### src/rtl/ddr3_iod_dly_pkg.sv
// Shared definitions for the DDR3 address/command IOD delay controller:
// FSM state encoding, default parameter values and field widths.
package ddr3_iod_dly_pkg;

    localparam int NUM_LANES_DEF = 15;
    localparam int MOVE_GAP_DEF  = 3;
    localparam int MAX_TAP_DEF   = 127;
    localparam int LOAD_TAP_DEF  = 1;

    localparam int LANE_W = 4;
    localparam int TAP_W  = 7;
    localparam int STEP_W = 7;

    typedef enum logic [2:0] {
        ST_IDLE,
        ST_LOAD,
        ST_SETUP,
        ST_MOVE,
        ST_GAP,
        ST_DONE
    } state_t;

endpackage

### src/rtl/ddr3_iod_dly_ctrl_if.sv
// Request/completion handshake between a training engine and the delay controller.
interface ddr3_iod_dly_ctrl_if;
    import ddr3_iod_dly_pkg::*;

    logic              REQ_VALID;
    logic              REQ_READY;
    logic [LANE_W-1:0] REQ_LANE;
    logic              REQ_LOAD;
    logic              REQ_DIR;
    logic [STEP_W-1:0] REQ_STEPS;
    logic              DONE;
    logic              ERR;

    modport master (
        output REQ_VALID, REQ_LANE, REQ_LOAD, REQ_DIR, REQ_STEPS,
        input  REQ_READY, DONE, ERR
    );

    modport slave (
        input  REQ_VALID, REQ_LANE, REQ_LOAD, REQ_DIR, REQ_STEPS,
        output REQ_READY, DONE, ERR
    );

endinterface

### src/rtl/ddr3_iod_dly_tap_tracker.sv
// Per-lane shadow of the IOD tap position with load/step updates and
// saturation flags for the current tap and the tap after one more step.
module ddr3_iod_dly_tap_tracker
    import ddr3_iod_dly_pkg::*;
#(
    parameter int NUM_LANES = NUM_LANES_DEF,
    parameter int MAX_TAP   = MAX_TAP_DEF,
    parameter int LOAD_TAP  = LOAD_TAP_DEF
) (
    input  logic              i_clk,
    input  logic              i_rst,
    input  logic [LANE_W-1:0] i_lane,
    input  logic              i_dir,
    input  logic              i_step,
    input  logic              i_load,
    input  logic [LANE_W-1:0] i_rd_lane,
    output logic              o_sat,
    output logic              o_sat_next,
    output logic [TAP_W-1:0]  o_rd_val
);

    logic [TAP_W-1:0] r_tap [NUM_LANES];
    logic [TAP_W-1:0] w_cur;

    // Out-of-range lane indices select nothing and read back as 0.
    always_comb begin
        w_cur    = '0;
        o_rd_val = '0;
        for (int unsigned i = 0; i < NUM_LANES; i++) begin
            if (i_lane == LANE_W'(i))
                w_cur = r_tap[i];
            if (i_rd_lane == LANE_W'(i))
                o_rd_val = r_tap[i];
        end
    end

    assign o_sat      = i_dir ? (w_cur == TAP_W'(MAX_TAP))     : (w_cur == '0);
    assign o_sat_next = i_dir ? (w_cur == TAP_W'(MAX_TAP - 1)) : (w_cur == TAP_W'(1));

    always_ff @(posedge i_clk) begin
        if (i_rst) begin
            for (int unsigned i = 0; i < NUM_LANES; i++)
                r_tap[i] <= TAP_W'(LOAD_TAP);
        end else begin
            for (int unsigned i = 0; i < NUM_LANES; i++) begin
                if (i_lane == LANE_W'(i)) begin
                    if (i_load)
                        r_tap[i] <= TAP_W'(LOAD_TAP);
                    else if (i_step)
                        r_tap[i] <= i_dir ? r_tap[i] + 1'b1 : r_tap[i] - 1'b1;
                end
            end
        end
    end

endmodule

### src/rtl/ddr3_iod_dly_ctrl.sv
// Sequences LOAD / MOVE strobes to the address/command IOD delay lines.
// Define DDR3_IOD_DLY_TAP_TRACK_EN to add per-lane tap tracking and saturation stops.
module ddr3_iod_dly_ctrl
    import ddr3_iod_dly_pkg::*;
#(
    parameter int NUM_LANES = NUM_LANES_DEF,
    parameter int MOVE_GAP  = MOVE_GAP_DEF,
    parameter int MAX_TAP   = MAX_TAP_DEF,
    parameter int LOAD_TAP  = LOAD_TAP_DEF
) (
    input  logic                 FAB_CLK,
    input  logic                 SYNC_RST,
    ddr3_iod_dly_ctrl_if.slave   req_if,
    output logic [NUM_LANES-1:0] DELAY_LINE_MOVE,
    output logic [NUM_LANES-1:0] DELAY_LINE_DIRECTION,
    output logic [NUM_LANES-1:0] DELAY_LINE_LOAD,
    input  logic [NUM_LANES-1:0] DELAY_LINE_OUT_OF_RANGE,
    input  logic [LANE_W-1:0]    TAP_RD_LANE,
    output logic [TAP_W-1:0]     TAP_RD_VAL
);

    localparam logic [LANE_W:0] LANE_LIM = (LANE_W + 1)'(NUM_LANES);

    state_t              r_state;
    state_t              w_next;
    logic [LANE_W-1:0]   r_lane;
    logic                r_dir;
    logic [STEP_W-1:0]   r_steps;
    logic [7:0]          r_gap;
    logic                r_err;

    logic                w_ready;
    logic                w_accept;
    logic                w_in_lane_ok;
    logic                w_oor;
    logic                w_step;
    logic                w_err_set;
    logic                w_sat;
    logic                w_sat_next;
    logic [NUM_LANES-1:0] w_lane_oh;

    assign w_ready      = (r_state == ST_IDLE) && !SYNC_RST;
    assign w_accept     = req_if.REQ_VALID && w_ready;
    assign w_in_lane_ok = {1'b0, req_if.REQ_LANE} < LANE_LIM;

    always_comb begin
        w_lane_oh = '0;
        for (int unsigned i = 0; i < NUM_LANES; i++)
            w_lane_oh[i] = (r_lane == LANE_W'(i));
    end

    assign w_oor = |(DELAY_LINE_OUT_OF_RANGE & w_lane_oh);

    always_comb begin
        w_next    = r_state;
        w_err_set = 1'b0;
        w_step    = 1'b0;
        case (r_state)
            ST_IDLE: begin
                if (w_accept) begin
                    if (!w_in_lane_ok) begin
                        w_next    = ST_DONE;
                        w_err_set = 1'b1;
                    end else if (req_if.REQ_LOAD)
                        w_next = ST_LOAD;
                    else if (req_if.REQ_STEPS == '0)
                        w_next = ST_DONE;
                    else
                        w_next = ST_SETUP;
                end
            end
            ST_LOAD:  w_next = ST_DONE;
            ST_SETUP: begin
                if (w_sat) begin
                    w_next    = ST_DONE;
                    w_err_set = 1'b1;
                end else
                    w_next = ST_MOVE;
            end
            ST_MOVE:  w_next = ST_GAP;
            ST_GAP: begin
                // The tap moves on the last gap cycle; a saturated post-step tap
                // stops here so no further MOVE is pulsed.
                if (r_gap == '0) begin
                    if (w_oor) begin
                        w_next    = ST_DONE;
                        w_err_set = 1'b1;
                    end else begin
                        w_step = 1'b1;
                        if (r_steps == STEP_W'(1))
                            w_next = ST_DONE;
                        else if (w_sat_next) begin
                            w_next    = ST_DONE;
                            w_err_set = 1'b1;
                        end else
                            w_next = ST_MOVE;
                    end
                end
            end
            ST_DONE:  w_next = ST_IDLE;
            default:  w_next = ST_IDLE;
        endcase
    end

    always_ff @(posedge FAB_CLK) begin
        if (SYNC_RST) begin
            r_state <= ST_IDLE;
            r_lane  <= '0;
            r_dir   <= 1'b0;
            r_steps <= '0;
            r_gap   <= '0;
            r_err   <= 1'b0;
        end else begin
            r_state <= w_next;
            if (w_accept) begin
                r_lane  <= req_if.REQ_LANE;
                r_dir   <= req_if.REQ_DIR;
                r_steps <= req_if.REQ_STEPS;
                r_err   <= w_err_set;
            end else if (w_err_set)
                r_err <= 1'b1;
            if (r_state == ST_MOVE)
                r_gap <= 8'(MOVE_GAP - 1);
            else if (r_state == ST_GAP && r_gap != '0)
                r_gap <= r_gap - 1'b1;
            if (w_step)
                r_steps <= r_steps - 1'b1;
        end
    end

    assign req_if.REQ_READY = w_ready;
    assign req_if.DONE      = (r_state == ST_DONE) && !SYNC_RST;
    assign req_if.ERR       = r_err && !SYNC_RST;

    assign DELAY_LINE_MOVE      = (r_state == ST_MOVE && !SYNC_RST) ? w_lane_oh : '0;
    assign DELAY_LINE_LOAD      = (r_state == ST_LOAD && !SYNC_RST) ? w_lane_oh : '0;
    assign DELAY_LINE_DIRECTION = ((r_state == ST_SETUP || r_state == ST_MOVE || r_state == ST_GAP)
                                   && r_dir && !SYNC_RST) ? w_lane_oh : '0;

`ifdef DDR3_IOD_DLY_TAP_TRACK_EN
    ddr3_iod_dly_tap_tracker #(
        .NUM_LANES (NUM_LANES),
        .MAX_TAP   (MAX_TAP),
        .LOAD_TAP  (LOAD_TAP)
    ) u_tap_tracker (
        .i_clk      (FAB_CLK),
        .i_rst      (SYNC_RST),
        .i_lane     (r_lane),
        .i_dir      (r_dir),
        .i_step     (w_step),
        .i_load     (r_state == ST_LOAD),
        .i_rd_lane  (TAP_RD_LANE),
        .o_sat      (w_sat),
        .o_sat_next (w_sat_next),
        .o_rd_val   (TAP_RD_VAL)
    );
`else
    logic w_unused;
    assign w_unused   = ^{TAP_RD_LANE, TAP_W'(MAX_TAP), TAP_W'(LOAD_TAP)};
    assign w_sat      = 1'b0;
    assign w_sat_next = 1'b0;
    assign TAP_RD_VAL = '0;
`endif

endmodule

### src/flat_wrapper.sv
// flat-port wrapper written by rule: the top's interface ports become plain ports
module ddr3_iod_dly_ctrl_flat import ddr3_iod_dly_pkg::*;
#(
    parameter int NUM_LANES = NUM_LANES_DEF,
    parameter int MOVE_GAP  = MOVE_GAP_DEF,
    parameter int MAX_TAP   = MAX_TAP_DEF,
    parameter int LOAD_TAP  = LOAD_TAP_DEF
)
  (FAB_CLK, SYNC_RST, DELAY_LINE_MOVE, DELAY_LINE_DIRECTION, DELAY_LINE_LOAD, DELAY_LINE_OUT_OF_RANGE, TAP_RD_LANE, TAP_RD_VAL, req_if_REQ_VALID, req_if_REQ_LANE, req_if_REQ_LOAD, req_if_REQ_DIR, req_if_REQ_STEPS, req_if_REQ_READY, req_if_DONE, req_if_ERR);
  ddr3_iod_dly_ctrl_if req_if_i ();
  input  logic FAB_CLK;
  input  logic SYNC_RST;
  output logic [NUM_LANES-1:0] DELAY_LINE_MOVE;
  output logic [NUM_LANES-1:0] DELAY_LINE_DIRECTION;
  output logic [NUM_LANES-1:0] DELAY_LINE_LOAD;
  input  logic [NUM_LANES-1:0] DELAY_LINE_OUT_OF_RANGE;
  input  logic [LANE_W-1:0] TAP_RD_LANE;
  output logic [TAP_W-1:0] TAP_RD_VAL;
  input wire logic [$bits(req_if_i.REQ_VALID)-1:0] req_if_REQ_VALID;
  input wire logic [$bits(req_if_i.REQ_LANE)-1:0] req_if_REQ_LANE;
  input wire logic [$bits(req_if_i.REQ_LOAD)-1:0] req_if_REQ_LOAD;
  input wire logic [$bits(req_if_i.REQ_DIR)-1:0] req_if_REQ_DIR;
  input wire logic [$bits(req_if_i.REQ_STEPS)-1:0] req_if_REQ_STEPS;
  output wire logic [$bits(req_if_i.REQ_READY)-1:0] req_if_REQ_READY;
  output wire logic [$bits(req_if_i.DONE)-1:0] req_if_DONE;
  output wire logic [$bits(req_if_i.ERR)-1:0] req_if_ERR;
  assign req_if_i.REQ_VALID = req_if_REQ_VALID;
  assign req_if_i.REQ_LANE = req_if_REQ_LANE;
  assign req_if_i.REQ_LOAD = req_if_REQ_LOAD;
  assign req_if_i.REQ_DIR = req_if_REQ_DIR;
  assign req_if_i.REQ_STEPS = req_if_REQ_STEPS;
  assign req_if_REQ_READY = req_if_i.REQ_READY;
  assign req_if_DONE = req_if_i.DONE;
  assign req_if_ERR = req_if_i.ERR;
  ddr3_iod_dly_ctrl #(.NUM_LANES(NUM_LANES), .MOVE_GAP(MOVE_GAP), .MAX_TAP(MAX_TAP), .LOAD_TAP(LOAD_TAP)) u_core (.FAB_CLK(FAB_CLK), .SYNC_RST(SYNC_RST), .req_if(req_if_i), .DELAY_LINE_MOVE(DELAY_LINE_MOVE), .DELAY_LINE_DIRECTION(DELAY_LINE_DIRECTION), .DELAY_LINE_LOAD(DELAY_LINE_LOAD), .DELAY_LINE_OUT_OF_RANGE(DELAY_LINE_OUT_OF_RANGE), .TAP_RD_LANE(TAP_RD_LANE), .TAP_RD_VAL(TAP_RD_VAL));
endmodule
### config.mk
export PLATFORM = ihp-sg13g2
export DESIGN_NAME = ddr3_iod_dly_ctrl_flat
export DESIGN_NICKNAME = d
export VERILOG_FILES = /design/src/rtl/ddr3_iod_dly_pkg.sv /design/src/rtl/ddr3_iod_dly_ctrl_if.sv /design/src/rtl/ddr3_iod_dly_tap_tracker.sv /design/src/rtl/ddr3_iod_dly_ctrl.sv /design/src/flat_wrapper.sv
export SDC_FILE = /design/constraint.sdc
export NUM_CORES = 1
export LEC_CHECK = 0
export BUFFER_PORTS_ARGS = -buffer_cell sg13g2_buf_2
export CAP_MARGIN = 20
export CORE_ASPECT_RATIO = 1.25
export CORE_UTILIZATION = 46
export CTS_CLUSTER_SIZE = 5
export DETAILED_ROUTE_END_ITERATION = 12
export PLACE_DENSITY = 0.79
export SYNTH_ARGS = -nofsm -noshare
export SYNTH_HDL_FRONTEND = slang
export SYNTH_SLANG_ARGS = --single-unit
### constraint.sdc
create_clock -name FAB_CLK -period 1.1 [get_ports FAB_CLK]
set_input_delay 0.11 -clock FAB_CLK [delete_from_list [all_inputs] [get_ports FAB_CLK]]
set_output_delay 0.11 -clock FAB_CLK [all_outputs]
set_load 0.02 [all_outputs]
==> results.cfg, run 1 <==
[power]
comb_power_share = 0.480
internal-power_mw = 2.36
p_sw_frac = 0.353
power.leakage_nw = 152
p_switching_mw = 1.29
ir_drop_mv = 10.1
cellPowerDensity_nw_per_um2 = 593
p_clk_frac = 0.112
total_power_mw = 3.65
seq_power_share = 0.408

[die]
initial_core_util = 0.476
die-area_um2 = 14900
core_area_um2 = 7300
taps = 0
fp.dieH_um = 132
rows = 25
die_x_um = 113
pin_count = 90

[outcome]
outcome = finished, violations left
violations = setup timing

[synthesis]
netlist_instances = 277
synth_area_um2 = 3480
synth.avg_cell_area_um2 = 12.6
yosys_warnings = 1
synth_top_flop_cell = dfrbpq_1
ys_seq_area_frac = 0.338
ys_ff_latch = 24
synth_cell_type_count = 36

[sta]
hold_viol = 0
drv_slew = 0
rsz0062_at_grt = yes
fin_crit_sh = 1.35
setup_tns_ps = -10790
timing.hold.ws_ps = 96.5
worst_pin_slew_ps = 209
drv_fanout = 0
finalCriticalPeriod_ps = 1480
skew_ps = 14.7
fmax_mhz = 675
setup_violations = 62
postLayoutSetupSlackWorst_ps = -382
slew_headroom = 0.917

[routing]
viasPerCell = 6.83
via_count = 3149
first_pass_iters = 5
wl_um = 16300
drtIter0Drc = 464
antenna_left = 0
drc_errors = 0
wire_per_inst_um = 35.3

[clock_network]
clkLatencyLatePin_ps = 210
path_clk_slew_ps = 60
numCtsBuffers = 5
tritoncts = done
cts-root-buf = buf_4
cts.sinks = 24
h-tree-depth = 2
hold_buffers = 0
cts_max_path_buffers = 2

[setup_path]
cp_slowest_cell = dfrbpq_2
slowest_delay_ps = 240
path_cells = buf_1 -> nand2_1 -> a22oi_1 -> nand4_1 -> buf_2 -> nand4_1 -> buf_4 -> nand3_1 -> a21oi_1
crit_family = simple AND/OR/NAND/NOR gates
criticalPathCategory = reg -> reg
critPathMaxFanout = 7
arrival_ps = 1540
crit_top_cell = nand4_1
crit_buf_inv = 3
crit_required_ps = 1150
worstSetupStartpointType = flip-flop
worstSetupEndpointType = flip-flop

[cells_and_area]
fill_cells = 217
area_growth_pct = 76.7
fin_cells = 461
design_area_um2 = 6140
final_nets = 495
post_route_cells_drive_above_1_share = 0.488
final_common_cell = buf_2
antenna_cells = 0
final_util = 0.841
final_cell_mix = buf_2, nor2_2, buf_1

[grt]
grt_overflow = 0
grt_start_max_net_pins = 9
grt_use_total = 0.0968
antenna_found_initial = 0
grt_pass1_wl_um = 16000
grt_pass1_vias = 2390

[place]
dp_hpwl_um = 7640
dp.cells = 429
place_ws_ps = -192
gp_congestion = 0.502
port_buffers = 78
placed_area_um2 = 4720

[hold_path]
min-delay-path-class = in -> reg

[run]
drv_cap = 0
==> cells by family (layout without fill, tap and decap cells) <==
kind of cell | after synthesis | in the layout | synth area share
simple gates | 183 | 183 | 0.454
compound gates | 34 | 34 | 0.0991
buf+inv | 28 | 183 | 0.0778
flops | 24 | 24 | 0.338
xor+xnor | 4 | 4 | 0.0167
other cells | 2 | 31 | 0.00418
mux | 2 | 2 | 0.0104
==> synthesized netlist by cell type, types with 2 or more instances <==
master	instances	area [µm²]
nor2_1	66	479
and3_1	4	50.8
nor4_2	2	43.5
and4_1	2	29.0
o21ai_1	13	118
buf_1	13	94.3
buf_8	3	70.8
nand3_1	11	99.8
mux2_1	2	36.3
nand2_1	36	261
dfrbpq_1	24	1180
nand2b_1	9	81.6
nor2b_1	14	127
a221oi_1	2	29.0
inv_1	7	38.1
xnor2_1	4	58.1
nand4_1	7	76.2
and2_1	7	63.5
a22oi_1	8	86.8
a21oi_1	8	72.6
nor4_1	4	43.5
buf_4	4	58.1
nor3_1	12	109
a21o_1	3	38.1
==> repair_timing <==
item,4_1_cts,5_1_grt
endpoints found under the setup margin,59,69
setup buffers,22,10
gates resized for setup,85,89
pin swaps,28,40
==> registers in the layout (all words and copies together) (netlist names) <==
signal          cells
u_core.r_err        1
u_core.r_gap        8
u_core.r_lane       4
u_core.r_state      3
u_core.r_steps      7
u_core.r_dir        1
==> area by class of cell <==
cell class                 instances  area, µm²  share of cell area
inverter                           7       38.1             0.00620
multi-input combinational        223       2330               0.380
timing repair buffer             168       2260               0.368
clock buffer                       8       94.3              0.0154
tie                               31        225              0.0366
sequential                        24       1190               0.194
==> worst register-to-register path: stages, from the launching register on <==
cell	delay, ps
dfrbpq_2	240
buf_1	100
nand2_1	70
a22oi_1	120
nand4_1	220
buf_2	150
nand4_1	50
buf_4	120
nand3_1	110
a21oi_1	140
==> power by group through the flow <==
stage          logic (mW)  clock network (mW)  registers, mW
6_report             1.75               0.409           1.49
5_1_grt              1.83               0.455           1.49
4_1_cts              1.31               0.411           1.47
3_5_place_dp         1.09                   0           1.47
3_3_place_gp         1.06                   0           1.47
2_1_floorplan       0.730                   0           1.46
==> per-layer routing <==
| layer | up-vias | GRT usage | routed length (µm) |
|---|---|---|---|
| Metal5 | - | 0 | 94 |
| Metal2 | 1458 | 0.278 | 7200 |
| Metal3 | 395 | 0.121 | 5820 |
| Metal1 | 1275 | - | - |
| Metal4 | 21 | 0.00599 | 3160 |
==> path summary, 6_finish.rpt <==
kind / start / depth (start not counted) / to / slack, ps
worst min-delay path: req_if_REQ_LANE[0] / 3 / u_core.r_lane[0]$_SDFFE_PP0P_ / 100
worst max register to register: u_core.r_lane[2]$_SDFFE_PP0P_ / 9 / u_core.r_steps[0]$_SDFFE_PP0P_ / -380
worst min register to register: u_core.r_steps[6]$_SDFFE_PP0P_ / 2 / u_core.r_steps[6]$_SDFFE_PP0P_ / 330
worst max-delay path: u_core.r_lane[2]$_SDFFE_PP0P_ / 9 / u_core.r_steps[0]$_SDFFE_PP0P_ / -380
(Power assumes the default switching activity.)
==> run 2: changes to the inputs <==
--- a/config.mk
+++ b/config.mk
@@ -8,10 +8,10 @@
 export BUFFER_PORTS_ARGS = -buffer_cell sg13g2_buf_2
 export CAP_MARGIN = 20
 export CORE_ASPECT_RATIO = 1.25
-export CORE_UTILIZATION = 46
+export CORE_UTILIZATION = 54
 export CTS_CLUSTER_SIZE = 5
 export DETAILED_ROUTE_END_ITERATION = 12
-export PLACE_DENSITY = 0.79
+export PLACE_DENSITY = 0.87
 export SYNTH_ARGS = -nofsm -noshare
 export SYNTH_HDL_FRONTEND = slang
 export SYNTH_SLANG_ARGS = --single-unit
==> constraint.sdc (replaced) <==
create_clock -name FAB_CLK -period 1.9 [get_ports FAB_CLK]
set_input_delay 0.19 -clock FAB_CLK [delete_from_list [all_inputs] [get_ports FAB_CLK]]
set_output_delay 0.19 -clock FAB_CLK [all_outputs]
set_load 0.02 [all_outputs]
==> run 2 against run 1 <==
First-iteration DRC count fell by 66%. Global-route usage fell by 1.3 points. Critical endpoint is now DELAY_LINE_DIRECTION[12]. Register-to-register slack improved by 740 ps. Core utilization fell by 14 points. Via count fell by 31%. The run now ends clean. Sequential power fell by 43%. Clock skew fell by 9.6 ps.
==> results.cfg, run 2 (same netlist as run 1, synthesis figures left out) <==
[outcome]
outcome = complete, no violations

[setup_path]
r2r_cells = 7
critPathMaxFanout = 8
crit_required_ps = 1710
criticalPathCategory = reg -> out
worstSetupEndpointType = primary output
arrival_ps = 1410
worstSetupStartpointType = flip-flop

[clock_network]
cts.sinks = 24
cts-root-buf = buf_4
cts_setup_buffers = 0
numCtsBuffers = 5
path_clk_slew_ps = 40
cts_resized = 0
tritoncts = done
h-tree-depth = 2
clkLatencyLatePin_ps = 200
hold_buffers = 0
cts_max_path_buffers = 2

[die]
rows = 23
die-area_um2 = 13300
die_x_um = 107
taps = 0
pin_count = 90
initial_core_util = 0.563
core_area_um2 = 6180
fp.dieH_um = 125

[sta]
fin_crit_sh = 0.843
hold_viol = 0
rsz0062_at_grt = no
worst_pin_slew_ps = 388
fmax_mhz = 625
setup_tns_ps = 0
setup_violations = 0
finalCriticalPeriod_ps = 1600
slew_headroom = 0.845
drv_fanout = 0
drv_slew = 0
skew_ps = 5.02

[routing]
drc_errors = 0
viasPerCell = 5.65
antenna_left = 0
via_count = 2165
wl_metal4_um = 223
first_pass_iters = 4
wl_um = 8190
wl_metal3_um = 3770
wl_metal2_um = 4200
wire_per_inst_um = 21.4
drtIter0Drc = 160

[cells_and_area]
final_cell_mix = buf_2, nor2_1, nand2_1
antenna_cells = 0
top_regs = u_core.r_gap (8), u_core.r_steps (7), u_core.r_lane (4)
largest_reg_flops = 8
post_route_cells_drive_above_1_share = 0.238
fin_cells = 383
final_util = 0.704
largest_register = u_core.r_gap
final_common_cell = buf_2
area_growth_pct = 25.0
final_nets = 420

[grt]
grt_pass1_wl_um = 12500
grt_pass1_vias = 2116
antenna_found_initial = 0
grt_overflow = 0
grt_start_max_net_pins = 9
grt_use_total = 0.0836

[hold_path]
whs_path_depth = 3
min-delay-path-class = in -> reg

[power]
power.leakage_nw = 129
cellPowerDensity_nw_per_um2 = 362
ir_drop_mv = 6.43

[run]
drv_cap = 0

[place]
dp_hpwl_um = 6780
port_buffers = 78
dp.cells = 378
gp_congestion = 0.495
==> run 2: cell types whose count changed in the layout (fill, tap and decap cells not counted), moves of 7 or more <==
cell | previous run | this run
nor2_1 | 17 | 66
buf_4 | 12 | 5
nor2_2 | 50 | 1
buf_1 | 50 | 14
nand2_1 | 19 | 36
dfrbpq_2 | 9 | 0
buf_8 | 49 | 0
nand2_2 | 18 | 1
buf_2 | 63 | 79
dfrbpq_1 | 15 | 24
==> run 2: stage by stage <==
stage / hold slack [ps] / setup slack [ps] / area, µm² / power [mW]
global placement: 293 / 403 / 4270 / 1.35
CTS: 157 / 323 / 4350 / 1.56
global route: 152 / 193 / 4350 / 1.66
floorplan: 277 / 695 / 3690 / 1.26
finish: 158 / 299 / 4350 / 1.57
detailed placement: 305 / 380 / 4270 / 1.36
==> run 2: final cells by class <==
| type | instances | area, µm² |
|---|---|---|
| clock buffers | 5 | 72.6 |
| fillers | 346 | 1830 |
| inverters | 7 | 38.1 |
| multi-input cells | 223 | 2020 |
| flip-flops and latches | 24 | 1180 |
| tie cells | 31 | 225 |
| repair buffers | 93 | 818 |
==> run 2: power breakdown <==
group          internal [mW]  switching, mW  total (mW)
clock network         0.0971          0.110       0.207
registers              0.797         0.0577       0.855
logic                  0.200          0.311       0.511
==> run 2: routing by layer <==
metal | GRT usage | share of wire | vias up
Metal2 | 0.208 | 0.51 | 987
Metal3 | 0.132 | 0.46 | 54
Metal1 | - | - | 1124
Metal5 | 0 | 0 | -
Metal4 | 0.00141 | 0.027 | 0
==> run 2: path summary, 6_finish.rpt <==
check | from | to | slack [ps]
worst min-delay path | req_if_REQ_LANE[3] | u_core.r_lane[3]$_SDFFE_PP0P_ | 160
worst min register to register | u_core.r_lane[2]$_SDFFE_PP0P_ | u_core.r_lane[2]$_SDFFE_PP0P_ | 320
worst max-delay path | u_core.r_state[1]$_SDFFE_PP0P_ | DELAY_LINE_DIRECTION[12] | 300
worst max register to register | u_core.r_lane[0]$_SDFFE_PP0P_ | u_core.r_steps[5]$_SDFFE_PP0P_ | 360
==> run 2: critical path, cell delays in order (launching register included) <==
cell      delay (ps)
dfrbpq_1         270
nor2_2            80
and2_1           100
o21ai_1          330
buf_1            250
nor2_1            70
buf_2            110
==> run 3: changes to the inputs <==
--- a/config.mk
+++ b/config.mk
@@ -5,13 +5,14 @@
 export SDC_FILE = /design/constraint.sdc
 export NUM_CORES = 1
 export LEC_CHECK = 0
+export ABC_AREA = 1
 export BUFFER_PORTS_ARGS = -buffer_cell sg13g2_buf_2
 export CAP_MARGIN = 20
 export CORE_ASPECT_RATIO = 1.25
-export CORE_UTILIZATION = 54
+export CORE_UTILIZATION = 51
 export CTS_CLUSTER_SIZE = 5
 export DETAILED_ROUTE_END_ITERATION = 12
-export PLACE_DENSITY = 0.87
+export PLACE_DENSITY = 0.82
 export SYNTH_ARGS = -nofsm -noshare
 export SYNTH_HDL_FRONTEND = slang
 export SYNTH_SLANG_ARGS = --single-unit
==> constraint.sdc (replaced) <==
create_clock -name FAB_CLK -period 1.6 [get_ports FAB_CLK]
set_input_delay 0.16 -clock FAB_CLK [delete_from_list [all_inputs] [get_ports FAB_CLK]]
set_output_delay 0.16 -clock FAB_CLK [all_outputs]
set_load 0.02 [all_outputs]
==> run 3 against run 2 <==
Combinational power fell by 36%. Highest routed layer unchanged. Die area is 5.7% higher. First-iteration DRC count fell by 20%. Core utilization is 4.3 points lower.
==> results.cfg, run 3 <==
[sta]
slew_headroom = 0.864
rsz0062_at_grt = no
timing.hold.ws_ps = 113
skew_ps = 4.88
worst_pin_slew_ps = 342
setup_violations = 0
fmax_mhz = 712
drv_slew = 0
finalCriticalPeriod_ps = 1400
setup_tns_ps = 0
drv_fanout = 0
hold_viol = 0
fin_crit_sh = 0.878

[routing]
first_pass_iters = 4
via_count = 2172
wl_um = 8050
drtIter0Drc = 128
drc_errors = 0
viasPerCell = 5.16
wire_per_inst_um = 19.1
antenna_left = 0

[die]
core_area_um2 = 6750
rows = 24
die-area_um2 = 14100
taps = 0
fp.dieH_um = 128
initial_core_util = 0.527
die_x_um = 110
pin_count = 90

[synthesis]
synth_top_flop_cell = dfrbpq_1
ys_ff_latch = 24
synth_top_area_share = 0.331
synth.avg_cell_area_um2 = 11.3
synth_top_cells_by_count = nor2_1, nand2_1, inv_1, nand3_1, dfrbpq_1
yosys_warnings = 1
synth_cell_type_count = 26
ys_seq_area_frac = 0.331
synth_most_common_cell = nor2_1
netlist_instances = 314
synth_area_um2 = 3550
synth_area_leaders = dfrbpq_1, nor2_1, nand2_1
yosys.area.top_type = dfrbpq_1

[setup_path]
arrival_ps = 1240
worstSetupStartpointType = flip-flop
critPathMaxFanout = 8
path_cells = inv_1 -> nand2_1 -> nor2_1 -> nand2_1 -> buf_2 -> nor2_1 -> buf_2
criticalPathCategory = reg -> out
crit_required_ps = 1440
cp_slowest_cell = nand2_1
slowest_delay_ps = 200
worstSetupEndpointType = primary output

[cells_and_area]
final_common_cell = buf_2
post_route_cells_drive_above_1_share = 0.242
final_cell_mix = buf_2, nor2_1, nand2_1
largest_register = u_core.r_gap
multi_input_area_um2 = 1970
area_growth_pct = 25.4
fill_cells = 383
regArea_um2 = 1180
final_nets = 458
antenna_cells = 0
top_regs = u_core.r_gap (8), u_core.r_steps (7), u_core.r_lane (4)
largest_reg_flops = 8

[grt]
antenna_found_initial = 0
grt_use_total = 0.0786
grt_start_max_net_pins = 9
grt_pass1_vias = 2044
grt_overflow = 0
grt_pass1_wl_um = 12400

[outcome]
outcome = complete, no violations

[clock_network]
cts-root-buf = buf_4
cts_max_path_buffers = 2
clkLatencyLatePin_ps = 190
numCtsBuffers = 5
h-tree-depth = 2
tritoncts = done
path_clk_slew_ps = 40
cts.sinks = 24

[power]
power.leakage_nw = 160
total_power_mw = 1.47
ir_drop_mv = 2.85
cellPowerDensity_nw_per_um2 = 330

[place]
gp_congestion = 0.545
dp_hpwl_um = 6780
port_buffers = 78

[run]
drv_cap = 0

[hold_path]
min-delay-path-class = in -> reg
run 3: cell count changes after synthesis, sizes merged, moves of 6 or more:
cell / delta
nand4: -6
a22oi: -8
nand3: +15
nor2: +9
a21oi: +10
nand2: +28
inv: +31
nor2b: -11
run 3: path summary, 6_finish.rpt:
path                            depth (start not counted)                              to                            from  slack [ps]
worst max-delay path                                    7              DELAY_LINE_MOVE[4]  u_core.r_state[2]$_SDFFE_PP0P_         200
worst min-delay path                                    2    u_core.r_gap[1]$_SDFFE_PP0P_                        SYNC_RST         110
worst max register to register                         11  u_core.r_steps[5]$_SDFFE_PP0P_   u_core.r_lane[2]$_SDFFE_PP0P_         200
worst min register to register                          2    u_core.r_gap[5]$_SDFFE_PP0P_    u_core.r_gap[5]$_SDFFE_PP0P_         300
run 3: cell type report:
cell class	instances	area share
Clock buffer	5	0.0163
Inverter	38	0.0472
Multi-Input combinational cell	233	0.442
Sequential cell	24	0.264
Tie cell	31	0.0505
Timing Repair Buffer	90	0.180
run 3: per-stage QoR:
| step | area [µm²] | std cells | util | setup WS (ps) |
|---|---|---|---|---|
| 3_5_place_dp | 4370 | 414 | 0.647 | 177 |
| 3_3_place_gp | 4370 | 414 | 0.647 | 221 |
| 5_1_grt | 4460 | 421 | 0.660 | 11.6 |
| 2_1_floorplan | 3760 | 343 | - | 347 |
| 4_1_cts | 4440 | 419 | 0.658 | 164 |
| 6_report | 4460 | 421 | 0.660 | 195 |
run 3: where the power goes:
| part | internal, mW | switching (mW) | total (mW) |
|---|---|---|---|
| Clock | 0.115 | 0.124 | 0.239 |
| Combinational | 0.116 | 0.213 | 0.329 |
| Sequential | 0.872 | 0.0310 | 0.903 |
run 3: worst max-delay path, delay by kind of cell (launching register included):
kind,cells,cell delay [ps]
buffers and inverters,3,360
flip-flops,1,190
AND/OR/NAND/NOR,4,500
run 3: cell families (layout without fill, tap and decap cells):
logic type | count (synthesis) | after routing | share of synthesized area
simple gates | 191 | 191 | 0.431
xor+xnor | 6 | 6 | 0.0245
compound gates | 36 | 36 | 0.0975
buf+inv | 55 | 133 | 0.112
flops | 24 | 24 | 0.331
other cells | 2 | 31 | 0.00408
run 3: layer usage:
metal	global-route usage	up-vias	wire length, µm
Metal2	0.213	957	4430
Metal4	0	0	120
Metal5	0	-	0
Metal3	0.117	34	3490
Metal1	-	1181	-
run 3: what timing repair did:
| action | CTS | global route |
|---|---|---|
| resized for setup | 0 | 1 |
| endpoints found under the setup margin | 0 | 7 |
| setup buffers | 0 | 2 |
| hold buffers | 0 | 0 |
